### config.mk
export PLATFORM = ihp-sg13g2
export DESIGN_NAME = hazard_fwd_ctrl
export DESIGN_NICKNAME = d
export VERILOG_FILES = /design/src/rtl/hazard_fwd_ctrl.sv
export SDC_FILE = /design/constraint.sdc
export NUM_CORES = 1
export LEC_CHECK = 0
export BUFFER_PORTS_ARGS = -buffer_cell sg13g2_buf_2
export CAP_MARGIN = 25
export CORE_MARGIN = 22
export CORE_UTILIZATION = 51
export CTS_BUF_LIST = sg13g2_buf_16
export DETAILED_ROUTE_END_ITERATION = 16
export PLACE_DENSITY_LB_ADDON = 0.25
export SLEW_MARGIN = 5
export SYNTH_ARGS = -nofsm -noshare
export SYNTH_HDL_FRONTEND = slang
export SYNTH_SLANG_ARGS = --single-unit
### constraint.sdc
create_clock -name clk -period 1.4 [get_ports clk]
set_clock_uncertainty 0.15 [all_clocks]
set_input_delay 0.14 -clock clk [delete_from_list [all_inputs] [get_ports clk]]
set_output_delay 0.14 -clock clk [all_outputs]
set_load 0.01 [all_outputs]
### src/rtl/hazard_fwd_ctrl.sv
// hazard_fwd_ctrl: stall and forward-select generation from E/M/W destination shadows.
module hazard_fwd_ctrl #(
  parameter int AW = 5,
  parameter int CW = 16
) (
  input  logic          clk,
  input  logic          reset_n,
  input  logic [AW-1:0] rs_D,
  input  logic [AW-1:0] rt_D,
  input  logic [1:0]    tuse_rs_D,
  input  logic [1:0]    tuse_rt_D,
  input  logic [AW-1:0] waddr_D,
  input  logic [1:0]    kind_D,
  output logic [1:0]    ForwardA_D,
  output logic [1:0]    ForwardB_D,
  output logic [1:0]    ForwardA_E,
  output logic [1:0]    ForwardB_E,
  output logic          ForwardRT_M,
  output logic          stall,
  output logic [CW-1:0] stall_cnt
);
  localparam logic [1:0] K_ALU = 2'd1, K_LOAD = 2'd2, K_LINK = 2'd3;
  logic [AW-1:0] r_waddr_E, r_waddr_M, r_waddr_W, r_rs_E, r_rt_E, r_rt_M;
  logic [1:0]    r_kind_E, r_tnew_E, r_tnew_M;
  logic [CW-1:0] r_stall_cnt;
  logic [1:0]    w_tnew_D;
  logic          w_stall_rs, w_stall_rt;

  function automatic logic hit(input logic [AW-1:0] src, input logic [AW-1:0] waddr);
    return src != '0 && src == waddr;
  endfunction

  // Only the youngest matching stage decides; an older result is shadowed by a newer write.
  function automatic logic stall_src(input logic [AW-1:0] src, input logic [1:0] tuse,
                                     input logic [AW-1:0] wa_e, input logic [1:0] tn_e,
                                     input logic [AW-1:0] wa_m, input logic [1:0] tn_m);
    return tuse == 2'd3 ? 1'b0 : hit(src, wa_e) ? tn_e > tuse : hit(src, wa_m) && tn_m > tuse;
  endfunction

  function automatic logic [1:0] fwd_d(input logic [AW-1:0] src, input logic [1:0] tuse,
                                       input logic [AW-1:0] wa_e, input logic [1:0] kd_e,
                                       input logic [AW-1:0] wa_m, input logic [1:0] tn_m);
    return tuse == 2'd3 ? 2'b00 : hit(src, wa_e) ? (kd_e == K_LINK ? 2'b10 : 2'b00) :
           hit(src, wa_m) && tn_m == 2'd0 ? 2'b01 : 2'b00;
  endfunction

  function automatic logic [1:0] fwd_e(input logic [AW-1:0] src, input logic [AW-1:0] wa_m,
                                       input logic [1:0] tn_m, input logic [AW-1:0] wa_w);
    return hit(src, wa_m) && tn_m == 2'd0 ? 2'b01 : hit(src, wa_w) ? 2'b10 : 2'b00;
  endfunction

  always_comb begin
    w_tnew_D    = kind_D == K_LOAD ? 2'd2 : kind_D == K_ALU ? 2'd1 : 2'd0;
    w_stall_rs  = stall_src(rs_D, tuse_rs_D, r_waddr_E, r_tnew_E, r_waddr_M, r_tnew_M);
    w_stall_rt  = stall_src(rt_D, tuse_rt_D, r_waddr_E, r_tnew_E, r_waddr_M, r_tnew_M);
    stall       = w_stall_rs | w_stall_rt;
    ForwardA_D  = fwd_d(rs_D, tuse_rs_D, r_waddr_E, r_kind_E, r_waddr_M, r_tnew_M);
    ForwardB_D  = fwd_d(rt_D, tuse_rt_D, r_waddr_E, r_kind_E, r_waddr_M, r_tnew_M);
    ForwardA_E  = fwd_e(r_rs_E, r_waddr_M, r_tnew_M, r_waddr_W);
    ForwardB_E  = fwd_e(r_rt_E, r_waddr_M, r_tnew_M, r_waddr_W);
    ForwardRT_M = hit(r_rt_M, r_waddr_W);
    stall_cnt   = r_stall_cnt;
  end

  always_ff @(posedge clk) begin
    if (!reset_n) begin
      r_waddr_E   <= '0;
      r_waddr_M   <= '0;
      r_waddr_W   <= '0;
      r_rs_E      <= '0;
      r_rt_E      <= '0;
      r_rt_M      <= '0;
      r_kind_E    <= '0;
      r_tnew_E    <= '0;
      r_tnew_M    <= '0;
      r_stall_cnt <= '0;
    end else begin
      r_waddr_E   <= stall ? '0 : waddr_D;
      r_rs_E      <= stall ? '0 : rs_D;
      r_rt_E      <= stall ? '0 : rt_D;
      r_kind_E    <= stall ? '0 : kind_D;
      r_tnew_E    <= stall ? '0 : w_tnew_D;
      r_waddr_M   <= r_waddr_E;
      r_rt_M      <= r_rt_E;
      r_tnew_M    <= r_tnew_E == 2'd0 ? 2'd0 : r_tnew_E - 2'd1;
      r_waddr_W   <= r_waddr_M;
      r_stall_cnt <= stall && r_stall_cnt != '1 ? r_stall_cnt + CW'(1) : r_stall_cnt;
    end
  end
endmodule

==> flow_summary.yaml, run 1 <==
outcome:
  status: "finished with violations"
  violations: "setup timing"
global_route:
  grt_pass1_vias: 2578
  grt_use_total_pct: 6.836
  grt_pass1_wl_mm: 16.24
  grt_max_degree: 9
  grt_remaining_overflow: 0
  antenna_found_initial: 0
route:
  ant_nets: 0
  wl_metal2_mm: 6.149
  vias_per_cell: 5.252
  wl_metal4_um: 302
  wl_per_cell_um: 22.28
  dr.pass1.iters: 4
  finalWirelength_mm: 10.52
  vias: 2479
  drt_iter0_drc: 112
  metal3_length_mm: 4.063
  drc: 0
floorplanning:
  core_area_mm2: 0.009812
  die_h_um: 144.1
  die_area_mm2: 0.02076
  die_w_um: 144.1
  ios: 49
  tap_cells: 0
  start_util_pct: 52.07
  rows: 26
yosys:
  synth.top_cells.by_count: "52 x dfrbpq_1, 35 x and2_1, 25 x xor2_1"
  synth.area.mux_share_pct: 1.065
  synth.top_cell.area_share_pct: 49.86
  yosysMostFrequentCell: "dfrbpq_1"
  yosysSeqAreaShare_pct: 49.86
  ys_warn_count: 1
  synthXorXnorAreaFrac_pct: 12.50
  syn_inst: 288
  yosysUniqueCellTypes: 36
  syn_area_per_cell_um2: 17.74
  synth_top_cell_by_area: "dfrbpq_1"
  synth-compound-area-share_pct: 6.249
  ys.flop_type: "dfrbpq_1"
  ys_seq_elements: 52
  synth_area_mm2: 0.005109
  synth_comb_area_leader: "simple AND/OR/NAND/NOR gates"
  synthTopCellsByArea: "dfrbpq_1 50%, xor2_1 7.1%, and2_1 6.2%"
  synth_simple_gate_area_share_pct: 26.85
setup_path:
  reg2reg_slack_ns: -0.14
  arrival_ns: 1.42
  r2r_cells: 10
  r2r_end: "stall_cnt[1]$_SDFFE_PN0P_"
  endpoint_kind: "register"
  crit_required_ns: 1.28
  reg2reg_from: "r_waddr_E[0]$_SDFF_PP0_"
  crit_path_start_kind: "register"
  critical_path_class: "reg -> reg"
  cp_max_fo: 7
cts:
  clockBufferDepth: 2
  cts.sinks: 52
  tritoncts: "done"
  cts_buffers: 9
  root_buffer: "buf_16"
  insertion_delay_ns: 0.16
  htree_levels: 3
  path_clk_slew_ns: 0.02
sta:
  min_period_over_period_pct: 109.9
  period_needed_ns: 1.538
  maxSlewHeadroom_pct: 92.77
  rsz0062_at_grt: "yes"
  worst_pin_slew_ns: 0.1814
  fanout_violations: 0
  worst_slack_ns: -0.1383
  slew_violations: 0
  max_freq_ghz: 0.6501
  hold_violations: 0
  setup_viol: 35
layout:
  drive_gt1_share_pct: 26.06
  fin_cells: 472
  fin_util_pct: 75.02
  diodes: 0
  layout.nets: 493
  fillers: 443
  area_growth_pct: 44.07
power_and_ir_drop:
  leakage_nw: 205.3
  ir_drop_mv: 11.47
  power_density_mw_per_mm2: 510.2
hold_path:
  min_path_cells: 3
  hp-class: "in -> reg"
  holdCritStartpoint: "kind_D[0]"
  whs_endpoint: "r_kind_E[0]$_SDFF_PP0_"
placement:
  globalplace.congestion: 0.5085
  io_buffer_count: 48
  hpwl_mm: 7.947
  dp.cells: 446
run:
  maxCapViolCount: 0
-- layout make-up --
cell class | count | area, um2 | share of cell area [%]
flip-flops and latches | 52 | 2564 | 34.83
multi-input cells | 216 | 2527 | 34.34
repair buffers | 127 | 1384 | 18.81
clock buffers | 9 | 408.2 | 5.546
tie cells | 52 | 377.4 | 5.127
inverters | 12 | 78.02 | 1.060
clock inverters | 4 | 21.77 | 0.2958
-- cell usage in the layout (no fill, tap or decap), drive strengths merged, types with 2 or more instances in the layout --
cell	instances
tiehi	52
a22oi	2
inv	16
nor2	11
or3	7
or4	2
nand4	10
nor3	14
a21oi	17
dlygate4sd3	6
nand3b	2
a21o	2
mux2	3
and4	3
dfrbpq	52
nand2	10
and3	8
xor2	25
nand3	11
or2	2
nor4	11
buf	130
and2	35
nor2b	8
o21ai	13
xnor2	19
-- worst max-delay path by stage --
| stage | startpoint | to | slack [ns] | depth (start not counted) |
|---|---|---|---|---|
| global route | r_waddr_E[3]$_SDFF_PP0_ | stall_cnt[7]$_SDFFE_PN0P_ | -0.21 | 10 |
| finish | r_waddr_E[0]$_SDFF_PP0_ | stall_cnt[1]$_SDFFE_PN0P_ | -0.14 | 10 |
| floorplan | stall_cnt[0]$_SDFFE_PN0P_ | stall_cnt[14]$_SDFFE_PN0P_ | 0.01 | 7 |
| CTS | r_waddr_E[0]$_SDFF_PP0_ | stall_cnt[1]$_SDFFE_PN0P_ | -0.10 | 9 |
| global placement | rt_D[1] | r_rs_E[1]$_SDFF_PP0_ | -0.19 | 10 |
| detailed placement | rt_D[1] | r_rs_E[3]$_SDFF_PP0_ | -0.21 | 10 |
-- through the flow --
stage | total power [mW] | setup slack (ns) | cell area, um2 | hold slack [ns] | TNS [ns]
6_report | 3.756 | -0.1383 | 7361 | 0.01753 | -3.050
5_1_grt | 3.854 | -0.2051 | 7361 | 0.01046 | -5.507
4_1_cts | 3.749 | -0.1036 | 7031 | 0.01360 | -2.128
3_5_place_dp | 2.339 | -0.2087 | 6359 | 0.1234 | -5.248
3_3_place_gp | 2.332 | -0.1862 | 6359 | 0.1178 | -4.389
2_1_floorplan | 2.237 | 0.009921 | 5487 | 0.04278 | 0
-- critical path, cell delays in order, from the launching register on --
cell and delay [ns]:
dfrbpq_2 0.20, xnor2_1 0.10, nand3_1 0.13, buf_1 0.10, nor4_2 0.13, a21oi_1 0.06
and3_2 0.15, buf_8 0.11, buf_16 0.07, or3_1 0.14, a21oi_2 0.08
-- cells by family (layout without fill, tap and decap cells) --
| kind of cell | after synthesis | count (layout) |
|---|---|---|
| compound gates | 34 | 34 |
| xor+xnor | 44 | 44 |
| buf+inv | 19 | 152 |
| flops | 52 | 52 |
| mux | 3 | 3 |
| other cells | 1 | 52 |
| simple gates | 135 | 135 |
-- report_power, final --
group | total, mW | switching, mW | internal (mW)
Sequential | 2.09 | 0.0281 | 2.06
Clock | 1.37 | 0.428 | 0.942
Combinational | 0.293 | 0.139 | 0.154
Total | 3.76 | 0.595 | 3.16
-- sequential cells by signal, indices dropped and copies added, names as in the netlist --
register   flops
r_tnew_E       2
r_rt_E         5
r_waddr_M      5
r_waddr_E      5
r_rt_M         5
stall_cnt     16
r_kind_E       2
r_tnew_M       2
r_waddr_W      5
r_rs_E         5
-- per-layer routing --
layer   vias to the layer above  part of all wire (%)  track usage (%)
Metal1                     1356                     -                -
Metal2                     1077                    58            19.05
Metal3                       46                    39            9.514
Metal4                        0                   2.9                0
Metal5                        -                     0                0
-- repair_timing --
action	CTS	global route
setup endpoints to repair	38	43
setup buffers	4	6
hold endpoints to repair	8	0
gates resized for setup	22	32
pin swaps	14	28
hold buffers	6	0
No activity file was read; power rests on OpenSTA's default activity.
==> inputs of run 2 (changes only) <==
CORE_UTILIZATION = 32   (was 51)
CTS_CLUSTER_SIZE = 4   (was not set)
clock period = 1.3 ns   (was 1.4 ns; I/O delays follow)
==> run 2 against run 1 <==
Compared with the run above: the flow still finishes with violations (setup timing); first-iteration DRC count fell by 20%; sequential cell count did not move; count of clock-buffer cells in the layout did not move; register-to-register slack got worse by 0.07 ns; core utilization fell by 28 points; global-route usage fell by 1.7 points; fmax rose by 2.1%; worst setup slack got worse by 0.069 ns; total power rose by 8.4%; critical path type unchanged; largest cell class unchanged; highest routed layer unchanged.
==> flow_summary.yaml, run 2 (same netlist as run 1, synthesis figures left out) <==
route:
  finalWirelength_mm: 10.58
  drt_iter0_drc: 90
  dr.pass1.iters: 4
  vias_per_cell: 5.161
  vias: 2493
  metal3_length_mm: 4.316
  ant_nets: 0
  wl_metal2_mm: 6.165
  drc: 0
  dr.max_layer_used: "Metal4"
  wl_per_cell_um: 21.90
  wl_metal4_um: 96
hold_path:
  hp-class: "in -> reg"
  min_path_cells: 2
  whs_endpoint: "r_rt_E[0]$_SDFF_PP0_"
  holdCritStartpoint: "rt_D[0]"
placement:
  dp.cells: 451
  pre_cts_slack_ns: -0.3226
  hpwl_mm: 8.189
  globalplace.congestion: 0.4885
  post_dp_cell_area_mm2: 0.006428
  io_buffer_count: 48
cts:
  cts.sinks: 52
  insertion_delay_ns: 0.16
  tritoncts: "done"
  htree_levels: 3
  cts_buffers: 9
  clockBufferDepth: 2
  path_clk_slew_ns: 0.02
  root_buffer: "buf_16"
floorplanning:
  die_area_mm2: 0.02902
  core_area_mm2: 0.01575
  die_h_um: 170.4
  tap_cells: 0
  rows: 33
  die_w_um: 170.4
  start_util_pct: 32.45
  ios: 49
setup_path:
  path_delay_family: "simple AND/OR/NAND/NOR gates"
  reg2reg_slack_ns: -0.21
  r2r_cells: 10
  critical_path_class: "reg -> reg"
  path_depth: 10
  path_cells: "xnor2_1, nand3_1, buf_4, nor4_2, a21oi_1, and3_2, inv_8, buf_16, and4_1, mux2_1"
  crit_path_start_kind: "register"
  crit_required_ns: 1.19
  endpoint_kind: "register"
  crit_slowest_cell: "dfrbpq_2"
  arrival_ns: 1.40
  reg2reg_from: "r_waddr_E[0]$_SDFF_PP0_"
  r2r_end: "stall_cnt[7]$_SDFFE_PN0P_"
  path_buf_inv: 3
  cp_max_fo: 3
  max_stage_delay_ns: 0.20
power_and_ir_drop:
  p_clk_share_pct: 37.0
  p_sw_share_pct: 16.16
  p_comb_share_pct: 7.5
  fin_total_pwr_mw: 4.072
  leakage_nw: 565.6
  p_sw_mw: 0.6580
  power_density_mw_per_mm2: 549.1
  ir_drop_mv: 8.034
  p_seq_share_pct: 55.5
  p_int_mw: 3.414
global_route:
  grt_pass1_wl_mm: 16.78
  grt_remaining_overflow: 0
  grt_use_total_pct: 5.141
  antenna_found_initial: 0
  grt_pass1_vias: 2648
  grt_max_degree: 9
sta:
  hold_violations: 0
  slew_violations: 0
  finalSetupTns_ns: -5.881
  worst_hold_slack_ns: 0.01577
  rsz0062_at_grt: "yes"
  maxSlewHeadroom_pct: 92.90
  setup_viol: 41
  worst_slack_ns: -0.2072
  period_needed_ns: 1.507
  worst_pin_slew_ns: 0.1781
  max_freq_ghz: 0.6635
  fanout_violations: 0
  min_period_over_period_pct: 115.9
layout:
  most-common-layout-cells: "60 x buf_1, 54 x buf_2, 52 x tiehi"
  finalInstanceArea_mm2: 0.007415
  fin_util_pct: 47.09
  drive_gt1_share_pct: 26.71
  area_growth_pct: 45.13
  largest_reg_flops: 16
  fin_cells: 483
  layout.nets: 501
  diodes: 0
  layout_commonest_cell: "buf_1"
outcome:
  violations: "setup timing"
  status: "finished with violations"
run:
  maxCapViolCount: 0
==> run 2: cell types whose count changed in the layout (fill, tap and decap cells not counted), sizes merged <==
cell	change
dlygate4sd3	+1
inv	+3
buf	+7
==> run 2: how the worst max path moves through the flow <==
stage | start | to
finish | r_waddr_E[0]$_SDFF_PP0_ | stall_cnt[7]$_SDFFE_PN0P_
global route | r_waddr_E[0]$_SDFF_PP0_ | stall_cnt[7]$_SDFFE_PN0P_
CTS | r_waddr_E[0]$_SDFF_PP0_ | stall
detailed placement | rt_D[0] | stall_cnt[12]$_SDFFE_PN0P_
global placement | rt_D[0] | stall_cnt[8]$_SDFFE_PN0P_
floorplan | stall_cnt[0]$_SDFFE_PN0P_ | stall_cnt[14]$_SDFFE_PN0P_
==> run 2: repair_timing <==
action,4_1_cts,5_1_grt
endpoints found under the setup margin,44,44
gates resized for setup,33,20
hold buffers,7,0
pin swaps,27,20
setup buffers,8,6
endpoints found under the hold margin,9,0
==> run 2: routing by layer <==
metal	up-vias	track usage, %
Metal4	0	0
Metal3	24	7.766
Metal2	1099	13.48
Metal5	-	0
Metal1	1370	-
==> run 2: worst reg2reg max path, stage by stage, from the launching register on <==
cell and delay (ns):
dfrbpq_2 0.20, xnor2_1 0.09, nand3_1 0.09, buf_4 0.10, nor4_2 0.14, a21oi_1 0.05
and3_2 0.15, inv_8 0.04, buf_16 0.07, and4_1 0.16, mux2_1 0.16
==> run 2: power groups by stage <==
| stage | sequential, mW | combinational [mW] | clock [mW] |
|---|---|---|---|
| after floorplan | 2.26 | 0.152 | 0 |
| after global placement | 2.27 | 0.254 | 0 |
| after detailed placement | 2.27 | 0.256 | 0 |
| after CTS | 2.25 | 0.294 | 1.55 |
| after global routing | 2.26 | 0.339 | 1.61 |
| final | 2.26 | 0.307 | 1.51 |
==> run 2: cell type report <==
class	instances	area, um2
Clock inverter	7	38.10
Multi-Input combinational cell	216	2547
Sequential cell	52	2580
Timing Repair Buffer	135	1386
Fill cell	949	8332
Inverter	12	78.02
Tie cell	52	377.4
Clock buffer	9	408.2
==> inputs of run 3 (changes only) <==
--- a/config.mk
+++ b/config.mk
@@ -9,5 +9,5 @@
 export CAP_MARGIN = 25
 export CORE_MARGIN = 22
-export CORE_UTILIZATION = 32
+export CORE_UTILIZATION = 51
 export CTS_BUF_LIST = sg13g2_buf_16
 export CTS_CLUSTER_SIZE = 4
--- a/constraint.sdc
+++ b/constraint.sdc
@@ -3,3 +3,3 @@
 set_input_delay 0.13 -clock clk [delete_from_list [all_inputs] [get_ports clk]]
 set_output_delay 0.13 -clock clk [all_outputs]
-set_load 0.01 [all_outputs]
+set_load 0.1 [all_outputs]
==> run 3 against run 2 <==
Compared with the run above: sequential share of layout area fell by 1.8 points; highest routed layer is now Metal5; cell count is 1.2% higher; largest cell class unchanged; cell area rose by 6.2%; core utilization grew 33 points; the run still ends with setup timing unresolved; die area decreased by 28%; combinational power grew 42%.
==> flow_summary.yaml, run 3 (same netlist as run 1, synthesis figures left out) <==
setup_path:
  crit_path_start_kind: "register"
  cp_max_fo: 4
  critical_path_class: "reg -> reg"
  arrival_ns: 1.54
  crit_required_ns: 1.18
  endpoint_kind: "register"
layout:
  most-common-layout-cells: "65 x buf_1, 52 x tiehi, 45 x buf_2"
  drive_gt1_share_pct: 30.47
  fin_util_pct: 80.29
  finalInstanceArea_mm2: 0.007878
  largest_reg_flops: 16
  diodes: 0
  layout_commonest_cell: "buf_1"
  area_growth_pct: 54.19
  layout.nets: 507
outcome:
  status: "finished with violations"
  violations: "setup timing"
route:
  drt_iter0_drc: 195
  wl_per_cell_um: 24.78
  dr.pass1.iters: 4
  ant_nets: 0
  vias_per_cell: 5.577
  vias: 2727
  finalWirelength_mm: 12.12
  drc: 0
floorplanning:
  die_area_mm2: 0.02076
  rows: 26
  start_util_pct: 52.07
  core_area_mm2: 0.009812
  die_w_um: 144.1
  die_h_um: 144.1
  ios: 49
  tap_cells: 0
power_and_ir_drop:
  p_clk_share_pct: 35.9
  p_comb_share_pct: 10.3
  p_sw_mw: 0.7424
  p_sw_share_pct: 17.65
  p_int_mw: 3.463
  fin_total_pwr_mw: 4.205
  ir_drop_mv: 6.289
  power_density_mw_per_mm2: 533.8
  p_seq_share_pct: 53.8
  leakage_nw: 197.1
placement:
  globalplace.congestion: 0.5155
  post_dp_cell_area_mm2: 0.006855
  hpwl_mm: 8.192
  io_buffer_count: 48
cts:
  clockBufferDepth: 2
  cts.sinks: 52
  tritoncts: "done"
  cts_buffers: 9
  root_buffer: "buf_16"
  htree_levels: 3
  insertion_delay_ns: 0.16
  path_clk_slew_ns: 0.02
global_route:
  grt_pass1_vias: 2697
  grt_pass1_wl_mm: 18.35
  grt_remaining_overflow: 0
  grt_use_total_pct: 7.788
  antenna_found_initial: 0
  grt_max_degree: 9
sta:
  worst_slack_ns: -0.3566
  worst_pin_slew_ns: 0.2278
  hold_violations: 0
  max_freq_ghz: 0.6036
  period_needed_ns: 1.657
  rsz0062_at_grt: "yes"
  slew_violations: 0
  fanout_violations: 0
  min_period_over_period_pct: 127.4
  maxSlewHeadroom_pct: 90.92
  worst_hold_slack_ns: 0.02998
  setup_viol: 44
run:
  maxCapViolCount: 0
hold_path:
  hp-class: "in -> reg"
[run 3: cell types whose count changed in the layout (fill, tap and decap cells not counted), sizes merged]
cell / delta
dlygate4sd3: -1
buf: +7
[run 3: worst paths after layout]
| kind | startpoint | end | slack [ns] | cells past startpoint |
|---|---|---|---|---|
| max | r_waddr_E[0]$_SDFF_PP0_ | stall_cnt[15]$_SDFFE_PN0P_ | -0.36 | 12 |
| min | rt_D[3] | r_rt_E[3]$_SDFF_PP0_ | 0.03 | 2 |
| max reg2reg | r_waddr_E[0]$_SDFF_PP0_ | stall_cnt[15]$_SDFFE_PN0P_ | -0.36 | 12 |
| min reg2reg | r_waddr_E[1]$_SDFF_PP0_ | r_waddr_M[1]$_SDFF_PN0_ | 0.15 | 1 |
[run 3: what timing repair did]
action / 4_1_cts / 5_1_grt
resized for setup: 44 / 13
hold buffers: 6 / 0
setup endpoints to repair: 45 / 45
pin swaps: 29 / 14
setup buffers: 9 / 4
endpoints found under the hold margin: 8 / 0
[run 3: per-stage QoR]
| step | worst slack (ns) | setup TNS (ns) | instances |
|---|---|---|---|
| 2_1_floorplan | -0.6420 | -5.422 | 339 |
| 3_3_place_gp | -0.2580 | -7.784 | 456 |
| 3_5_place_dp | -0.3148 | -9.248 | 456 |
| 4_1_cts | -0.2727 | -8.462 | 487 |
| 5_1_grt | -0.4008 | -13.38 | 489 |
| 6_report | -0.3566 | -11.23 | 489 |
[run 3: final cells by class]
class | instances | area [um2]
sequential | 52 | 2602
multi-input combinational | 216 | 2573
fill | 369 | 1934
timing repair buffer | 141 | 1785
clock buffer | 9 | 408.2
tie | 52 | 377.4
inverter | 12 | 94.35
clock inverter | 7 | 38.10
[run 3: metal layers]
layer / part of all wire (%) / vias up / global-route usage, % / wire [um]
Metal1: - / 1382 / - / -
Metal2: 59 / 1258 / 23.05 / 7208
Metal3: 36 / 85 / 9.829 / 4338
Metal4: 4.5 / 2 / 0 / 547
Metal5: 0.20 / - / 0 / 24
[run 3: worst max-delay path, cell delays in order (launching register included)]
cell and delay, ns:
dfrbpq_2 0.20, xnor2_1 0.12, nand3_1 0.17, nor4_2 0.20
a21oi_2 0.06, and3_1 0.11, buf_8 0.09, inv_16 0.03
buf_16 0.06, buf_2 0.09, buf_8 0.08, nand3_1 0.08
a21oi_1 0.08
[run 3: power groups by stage]
stage,Sequential (mW),Clock [mW],Combinational (mW)
after CTS,2.26,1.53,0.408
after global routing,2.26,1.58,0.463
final,2.26,1.51,0.435
after global placement,2.27,0,0.363
after floorplan,2.27,0,0.216
after detailed placement,2.27,0,0.371
